==> src/rtl/mips_pkg.sv <==
// ---------------------------------------------------------------------------
// mips_pkg
//
// Shared definitions for the MIPS core execute stage:
//   - ALU operation encodings driven on the shared ALU's alu_op input
//   - multiply/divide unit operation select values
//   - state encoding of the multiply/divide sequencer FSM
// ---------------------------------------------------------------------------
package mips_pkg;

    // Shared ALU operation codes
    localparam logic [2:0] ALU_AND = 3'b000;
    localparam logic [2:0] ALU_OR  = 3'b001;
    localparam logic [2:0] ALU_ADD = 3'b010;
    localparam logic [2:0] ALU_SUB = 3'b110;
    localparam logic [2:0] ALU_SLT = 3'b111;

    // Multiply/divide unit operation select
    localparam logic MDU_MULTU = 1'b0;
    localparam logic MDU_DIVU  = 1'b1;

    // Multiply/divide sequencer states
    typedef enum logic [1:0] {
        IDLE = 2'b00,
        RUN  = 2'b01,
        DONE = 2'b10
    } mdu_state_e;

endpackage

==> src/rtl/mdu_seq_ctrl.sv <==
// ---------------------------------------------------------------------------
// mdu_seq_ctrl
//
// Multi-cycle MULTU / DIVU sequencer. Owns the HI/LO registers and performs
// one shift-add (multiply) or restoring-divide step per cycle using the
// shared ALU instead of a private adder. A start is accepted from IDLE or
// DONE; the pipeline stalls on busy until done pulses.
//
// Ports:
//   clk        in   1   clock, rising edge
//   rst_n      in   1   asynchronous active-low reset
//   start      in   1   operation request, ignored while busy
//   op         in   1   0 = MULTU, 1 = DIVU
//   src_a      in   32  multiplicand / dividend
//   src_b      in   32  multiplier / divisor
//   busy       out  1   high while iterating
//   done       out  1   one-cycle pulse when hi/lo are valid
//   div_zero   out  1   DIVU with divisor 0, held until next start
//   hi         out  32  product[63:32] / remainder
//   lo         out  32  product[31:0]  / quotient
//   alu_op     out  3   to ALU op select
//   alu_a      out  32  to ALU A
//   alu_b      out  32  to ALU B
//   alu_out    in   32  from ALU result
//   alu_carry  in   1   from ALU carry_out
// ---------------------------------------------------------------------------
module mdu_seq_ctrl
    import mips_pkg::*;
#(
    parameter int WIDTH = 32,
    parameter int CNT_W = 6
) (
    input  logic             clk,
    input  logic             rst_n,
    input  logic             start,
    input  logic             op,
    input  logic [WIDTH-1:0] src_a,
    input  logic [WIDTH-1:0] src_b,
    output logic             busy,
    output logic             done,
    output logic             div_zero,
    output logic [WIDTH-1:0] hi,
    output logic [WIDTH-1:0] lo,
    output logic [2:0]       alu_op,
    output logic [WIDTH-1:0] alu_a,
    output logic [WIDTH-1:0] alu_b,
    input  logic [WIDTH-1:0] alu_out,
    input  logic             alu_carry
);

    localparam logic [CNT_W-1:0] CNT_LAST = CNT_W'(WIDTH - 1);

    mdu_state_e       state_q, state_d;
    logic [WIDTH-1:0] hi_q, hi_d;
    logic [WIDTH-1:0] lo_q, lo_d;
    logic [WIDTH-1:0] opnd_q, opnd_d;
    logic [CNT_W-1:0] cnt_q, cnt_d;
    logic             op_q, op_d;
    logic             div_zero_q, div_zero_d;

    logic [WIDTH-1:0] div_shift;
    logic             div_q;

    // State and datapath registers
    always_ff @(posedge clk or negedge rst_n) begin
        if (!rst_n) begin
            state_q    <= IDLE;
            hi_q       <= '0;
            lo_q       <= '0;
            opnd_q     <= '0;
            cnt_q      <= '0;
            op_q       <= 1'b0;
            div_zero_q <= 1'b0;
        end else begin
            state_q    <= state_d;
            hi_q       <= hi_d;
            lo_q       <= lo_d;
            opnd_q     <= opnd_d;
            cnt_q      <= cnt_d;
            op_q       <= op_d;
            div_zero_q <= div_zero_d;
        end
    end

    // Next-state, iteration datapath and ALU drive
    always_comb begin
        state_d    = state_q;
        hi_d       = hi_q;
        lo_d       = lo_q;
        opnd_d     = opnd_q;
        cnt_d      = cnt_q;
        op_d       = op_q;
        div_zero_d = div_zero_q;
        busy       = 1'b0;
        done       = 1'b0;
        alu_op     = ALU_AND;
        alu_a      = '0;
        alu_b      = '0;

        // Partial remainder shifted left by one, pulling in the next
        // dividend bit. If its top bit was already set before the shift the
        // value exceeds WIDTH bits, so the subtraction must always be taken
        // even though the ALU reports a borrow.
        div_shift = {hi_q[WIDTH-2:0], lo_q[WIDTH-1]};
        div_q     = hi_q[WIDTH-1] | alu_carry;

        case (state_q)
            IDLE: begin
                if (start) begin
                    state_d = RUN;
                end
            end

            RUN: begin
                busy  = 1'b1;
                alu_b = opnd_q;
                if (op_q == MDU_MULTU) begin
                    alu_op = ALU_ADD;
                    alu_a  = hi_q;
                    // The ALU carry becomes the new top bit of HI so the
                    // 33-bit partial sum is kept across the shift.
                    if (lo_q[0]) begin
                        {hi_d, lo_d} = {alu_carry, alu_out, lo_q[WIDTH-1:1]};
                    end else begin
                        {hi_d, lo_d} = {1'b0, hi_q, lo_q[WIDTH-1:1]};
                    end
                end else begin
                    alu_op = ALU_SUB;
                    alu_a  = div_shift;
                    hi_d   = div_q ? alu_out : div_shift;
                    lo_d   = {lo_q[WIDTH-2:0], div_q};
                end
                cnt_d = cnt_q + CNT_W'(1);
                if (cnt_q == CNT_LAST) begin
                    state_d = DONE;
                end
            end

            DONE: begin
                done    = 1'b1;
                state_d = start ? RUN : IDLE;
            end

            default: begin
                state_d = IDLE;
            end
        endcase

        // Operand capture on an accepted start. Divide keeps the divisor in
        // opnd and shifts the dividend out of LO; multiply keeps the
        // multiplicand in opnd and shifts the multiplier out of LO.
        if (start && (state_q != RUN)) begin
            op_d       = op;
            opnd_d     = (op == MDU_DIVU) ? src_b : src_a;
            lo_d       = (op == MDU_DIVU) ? src_a : src_b;
            hi_d       = '0;
            cnt_d      = '0;
            div_zero_d = (op == MDU_DIVU) && (src_b == '0);
        end
    end

    assign hi       = hi_q;
    assign lo       = lo_q;
    assign div_zero = div_zero_q;

endmodule

==> config.mk <==
export PLATFORM = asap7
export DESIGN_NAME = mdu_seq_ctrl
export DESIGN_NICKNAME = d
export VERILOG_FILES = /design/src/rtl/mips_pkg.sv /design/src/rtl/mdu_seq_ctrl.sv
export SDC_FILE = /design/constraint.sdc
export NUM_CORES = 1
export LEC_CHECK = 0
export BUFFER_PORTS_ARGS = -buffer_cell BUFx4_ASAP7_75t_R
export CORE_AREA = 2 2 18 26.1
export CORNER = TC
export DETAILED_ROUTE_END_ITERATION = 16
export DIE_AREA = 0 0 20 28.1
export SLEW_MARGIN = 20
export SYNTH_ARGS = -nofsm -noshare
export SYNTH_HDL_FRONTEND = slang
export SYNTH_SLANG_ARGS = --single-unit
export TNS_END_PERCENT = 1
==> constraint.sdc <==
# times in ps, capacitances in fF
create_clock -name clk -period 300 [get_ports clk]
set_clock_uncertainty 15 [all_clocks]
set_input_delay 60 -clock clk [delete_from_list [all_inputs] [get_ports clk]]
set_output_delay 60 -clock clk [all_outputs]
set_load 0.5 [all_outputs]
==> results of run 1 <==
[logic make-up (layout without fill, tap and decap cells)]
logic type	after synthesis	in the layout
flops	106	106
xor+xnor	1	1
compound gates	378	378
simple gates	213	213
other cells	2	107
buf+inv	218	440
[critical path, cell delays in order, from the launching register on]
cell,delay (ps)
DFFASRHQNx1,72
BUFx3,28
AND3x4,30
BUFx6f,23
AO22x2,30
BUFx6f,17
[per-layer routing]
metal | vias to the layer above | GRT usage, % | routed length [µm]
M4 | 68 | 4.50 | 493
M1 | 3688 | - | -
M3 | 667 | 14.8 | 1720
M5 | 0 | 1.72 | 78
M2 | 5463 | 16.3 | 1360
M6 | 0 | 0 | 0
M7 | - | 0 | 0
[flip-flops by register name, summed over array words and instances (netlist names)]
signal,cells
opnd_q,32
op_q,1
lo,32
cnt_q,6
state_q,2
div_zero,1
hi,32
[final cells by class]
class,count,area (µm²)
Fill cell,1969,227
Multi-Input combinational cell,592,61.0
Sequential cell,106,40.2
Timing Repair Buffer,288,32.0
Inverter,136,6.04
Tap cell,176,5.13
Tie cell,107,4.68
Clock buffer,11,1.82
Clock inverter,5,0.991
[synth_stat cells (4+ instances only)]
cell,instances
NAND2x1,76
NOR2x1,41
OR3x1,15
BUFx3,11
AOI21x1,42
AO22x1,32
AO21x1,150
AND2x2,65
OA211x2,94
BUFx2,69
OAI22x1,31
AND3x1,5
INVx1,132
OR4x1,5
DFFASRHQNx1,106
OA21x2,4
INVx2,4
AO32x1,13
AO221x1,4
[what timing repair did]
item                                    CTS  global route
endpoints found under the setup margin   69            70
gates cloned                              5             0
endpoints found under the hold margin     4             0
pin swaps                                30             4
resized for setup                       116             9
hold buffers                              1             0
setup buffers                             7             0
[final timing paths]
kind / to / slack [ps]
setup / recovery: alu_a[30] / -37
hold / removal: opnd_q[27] / 11
setup reg to reg: lo[5] / 21
hold reg to reg: opnd_q[26] / 45
max in group asynchronous: lo[12] / 162
min in group clk: state_q[0] / 23
[through the flow]
stage	instances	utilization (%)	power, mW
finish	1421	40.1	3.55
global route	1421	40.1	3.70
CTS	1421	40.1	3.57
detailed placement	1392	38.3	3.06
global placement	1392	38.3	3.06
floorplan	1023	-	2.26
[power groups by stage]
stage	Combinational, mW	Clock, mW	Sequential (mW)
2_1_floorplan	1.32	0	0.941
3_3_place_gp	2.07	0	0.985
3_5_place_dp	2.08	0	0.984
4_1_cts	2.30	0.299	0.971
5_1_grt	2.40	0.311	0.987
6_report	2.28	0.293	0.970
==> metrics.cfg, run 1 <==
[synthesis]
synth_seq_area_share_pct=35.6
synthAdderAreaFrac_pct=0
yosys_most_used_dff=DFFASRHQNx1
syn_area_per_cell_um2=0.123
synthArstFlopShare_pct=100
syn_area_um2=113
synth_area_leaders=DFFASRHQNx1 (36%), AO21x1 (12%), OA211x2 (9.7%), NAND2x1 (5.9%), INVx1 (5.1%)
synth_cells=918
ys_ff_latch=106
yosysTopAreaCell=DFFASRHQNx1
netlist.area_leader.share_pct=35.6
yosysUniqueCellTypes=34
yosys_warnings=1
synth-simple-area-share_pct=16.8
synth-compound-area-share_pct=36.5
yosys.area_share.xor_xnor_pct=0.142
synth_comb_area_leader=compound AO/OA/AOI/OAI gates

[floorplanning]
die_width_um=20
die_area_um2=562
initial_core_util_pct=29.8
dieHeight_um=28.1
rows=88
ios=235
coreArea_um2=378

[worst_hold_path]
min_path_type=in2async

[clock_tree]
clk_latency_ps=58
cts_tree=built
htreeDepth=3
path_clk_slew_ps=22
clockBufferDepth=2
root_buffer=BUFx8
cts.sink_count=106
cts-buffers-inserted=9

[drt]
wl_per_cell_um=2.57
wirelength_um=3650
routed_via_density=6.96
drc=0
vias=9886
drt_iter0_drc=203
ant_nets=0
drt_first_pass_iters=4

[timing]
setup_viol=67
fmax_mhz=2970
worstMarginPinSlew_ps=128
relSlewSlack_pct=59.9
fin_crit_ps=337
setup_slack_ps=-37.0
fin_setup_tns_ps=-2082
hold_violations=0
slew_viol_final=0
period_share_pct=112
rsz0062_at_grt=true
hold_slack_ps=11.0

[worst_setup_path]
crit_arrival_ps=262
reg2regPathDepth=6
crit_required_ps=225
crit_type=reg2out
crit_fanout=8
crit_path_start_kind=register
r2r-start=state_q[0]
endpoint_kind=output pin
startpoint=op_q

[power_and_ir_drop]
p_per_area_nw_per_um2=23300
p_int_mw=2.24
p_sw_share_pct=36.8
seq_power_share_pct=27.4
p_switching_mw=1.30
ir_drop_mv=9.61
combPwrFrac_pct=64.4
pwr-share-clk_pct=8.3
leakagePower_nw=118

[placement]
gp_congestion=0.547
portBuffers=233
dpl_cell_area_um2=145
dpl.hpwl_um=2790
pre_cts_slack_ps=12.3

[final_layout]
antenna_cells=0
layout_common_cells=BUFx4 (199), AO21x1 (148), INVx1 (130), DFFASRHQNx1 (106), TIEHIx1 (106)
layout_commonest_cell=BUFx4
synthToLayoutAreaGrowth_pct=34.6
nets=1341
drive_above_1_share_pct=41.5
design_area_um2=152

[run]
maxCapViolCount=0

[grt]
grt_pass1_wl_um=5400
grt_max_degree=68
grt_usage_pct=7.62
grt_pass1_vias=8916
overflow=0

[status]
violations=setup timing
status=finished, violations left

Power figures use the tool's default switching activity.
==> inputs of run 2 (changes only) <==
--- a/config.mk
+++ b/config.mk
@@ -10,6 +10,7 @@
 export CORNER = TC
 export DETAILED_ROUTE_END_ITERATION = 16
 export DIE_AREA = 0 0 20 28.1
+export PLACE_DENSITY_LB_ADDON = 0.05
 export SLEW_MARGIN = 20
 export SYNTH_ARGS = -nofsm -noshare
 export SYNTH_HDL_FRONTEND = slang
==> metrics.cfg, run 2 (same netlist as run 1, synthesis figures left out) <==
[status]
status=finished, violations left
violations=setup timing

[timing]
worstMarginPinSlew_ps=111  ; -17.3 ps
fin_crit_ps=339  ; +2.44 ps
slew_viol_final=0  ; unchanged
hold_slack_ps=14.0  ; +3.00 ps
period_share_pct=113  ; +0.81 points
rsz0062_at_grt=true
fmax_mhz=2950  ; -0.72%
setup_viol=67  ; unchanged
setup_slack_ps=-39.5  ; -2.44 ps
hold_violations=0  ; unchanged
relSlewSlack_pct=65.3  ; +5.4 points

[floorplanning]
dieHeight_um=28.1  ; unchanged
rows=88  ; unchanged
coreArea_um2=378  ; unchanged
die_width_um=20  ; unchanged
ios=235  ; unchanged
die_area_um2=562  ; unchanged
initial_core_util_pct=29.8  ; unchanged

[power_and_ir_drop]
pwr-share-clk_pct=8.7  ; +0.4 points
seq_power_share_pct=27.9  ; +0.5 points
p_switching_mw=1.28  ; -1.5%
p_int_mw=2.20  ; -2.0%
combPwrFrac_pct=63.5  ; -0.9 points
leakagePower_nw=119  ; +0.68%
p_sw_share_pct=36.9  ; +0.14 points
p_per_area_nw_per_um2=22900  ; -2.0%
ir_drop_mv=7.19  ; -25%

[grt]
grt_max_degree=68  ; unchanged
grt_pass1_wl_um=5630  ; +4.2%
overflow=0  ; unchanged
grt_usage_pct=7.96  ; +0.34 points
grt_pass1_vias=8997  ; +0.91%

[final_layout]
seqCellArea_um2=40.2  ; unchanged
multi_input_area_um2=61.0  ; about the same
synthToLayoutAreaGrowth_pct=34.8
drive_above_1_share_pct=40.4  ; -1.2 points
design_area_um2=152  ; +0.15%
nets=1352  ; +0.82%
nFillCells=2131  ; +8.2%
layout_commonest_cell=BUFx4
antenna_cells=0  ; unchanged
layout_common_cells=BUFx4 (214), AO21x1 (148), INVx1 (130), DFFASRHQNx1 (106), TIEHIx1 (106)

[clock_tree]
path_clk_slew_ps=21  ; about the same
cts_tree=built
root_buffer=BUFx8
htreeDepth=3  ; unchanged
clk_latency_ps=60  ; +2 ps
cts.sink_count=106  ; unchanged
cts-buffers-inserted=9  ; unchanged
clockBufferDepth=2  ; unchanged

[worst_setup_path]
crit_type=reg2out
crit_path_start_kind=register
endpoint_kind=output pin
r2r_slack_ps=20  ; about the same
reg2regPathDepth=7  ; +1
crit_arrival_ps=264  ; +2 ps
crit_fanout=7  ; -1
crit_required_ps=225  ; about the same

[drt]
routed_via_density=6.85  ; -1.6%
drt_first_pass_iters=4  ; unchanged
ant_nets=0  ; unchanged
drt_iter0_drc=236  ; +16%
vias=9807  ; -0.80%
drc=0  ; unchanged
wirelength_um=3880  ; +6.1%
wl_per_cell_um=2.71  ; +5.3%

[placement]
gp_congestion=0.548  ; +0.24%
portBuffers=233  ; unchanged
dpl_cell_area_um2=145  ; about the same
dpl.hpwl_um=2860  ; +2.7%

[worst_hold_path]
min_path_type=in2async

[run]
maxCapViolCount=0  ; unchanged

[run 2: cell count changes in the layout (fill, tap and decap cells not counted), moves of 3 or more]
cell,previous run,this run
INVx3,0,3
AO22x2,32,6
BUFx6f,52,32
BUFx3,27,35
BUFx4f,4,10
BUFx12f,3,7
NOR2x1,41,36
AO22x1,0,26
BUFx4,199,214
NOR2x2,0,5
[run 2: power by group through the flow]
stage          registers (mW)  clock network [mW]  logic (mW)
6_report                0.970               0.301        2.21
5_1_grt                 0.989               0.319        2.34
4_1_cts                 0.969               0.307        2.17
3_5_place_dp            0.982                   0        2.09
3_3_place_gp            0.982                   0        2.09
2_1_floorplan           0.941                   0        1.32
[run 2: worst paths after layout]
| path | startpoint | end |
|---|---|---|
| max | state_q[0] | alu_b[6] |
| min | rst_n | hi[24] |
| max reg2reg | state_q[0] | lo[25] |
| min reg2reg | opnd_q[26] | opnd_q[26] |
| max in group asynchronous | rst_n | opnd_q[28] |
| min in group clk | start | state_q[0] |
[run 2: critical path, cell delays in order, from the launching register on]
cell         delay, ps
DFFASRHQNx1         65
INVx2               21
NAND2x2             28
BUFx6f              26
BUFx12f             19
NOR2x1              13
BUFx4               28
[run 2: area by class of cell]
class                   instances  area share, %
inverters                     136           3.98
repair buffers                299           21.5
tie cells                     107           3.08
multi-input cells             592           40.1
well taps                     176           3.37
clock buffers                  11           1.30
clock inverters                 5          0.278
flip-flops and latches        106           26.4
[run 2: repair_timing]
| action | in CTS | in global routing |
|---|---|---|
| hold buffers | 1 | 0 |
| cloned | 3 | 4 |
| setup buffers | 5 | 8 |
| resized for setup | 39 | 37 |
| pin swaps | 6 | 5 |
| hold endpoints to repair | 5 | 0 |
| endpoints found under the setup margin | 69 | 69 |
[run 2: metrics by stage]
stage                     setup WS [ps]  power, mW  utilization [%]  instances  setup TNS, ps
final                             -39.5       3.48             40.2       1432          -2278
after global routing              -49.5       3.65             40.2       1432          -2899
after global placement             14.5       3.07             38.3       1395              0
after CTS                         -41.7       3.45             39.5       1420          -2389
after floorplan                    19.5       2.26                -       1023              0
after detailed placement           15.6       3.07             38.3       1395              0
[run 2: layer usage]
metal	wire length [µm]	part of all wire, %	global-route usage [%]
M7	0	0	0
M2	1560	40	17.6
M6	0	0	0
M3	1790	46	14.9
M5	84	2.2	1.75
M4	447	12	4.74
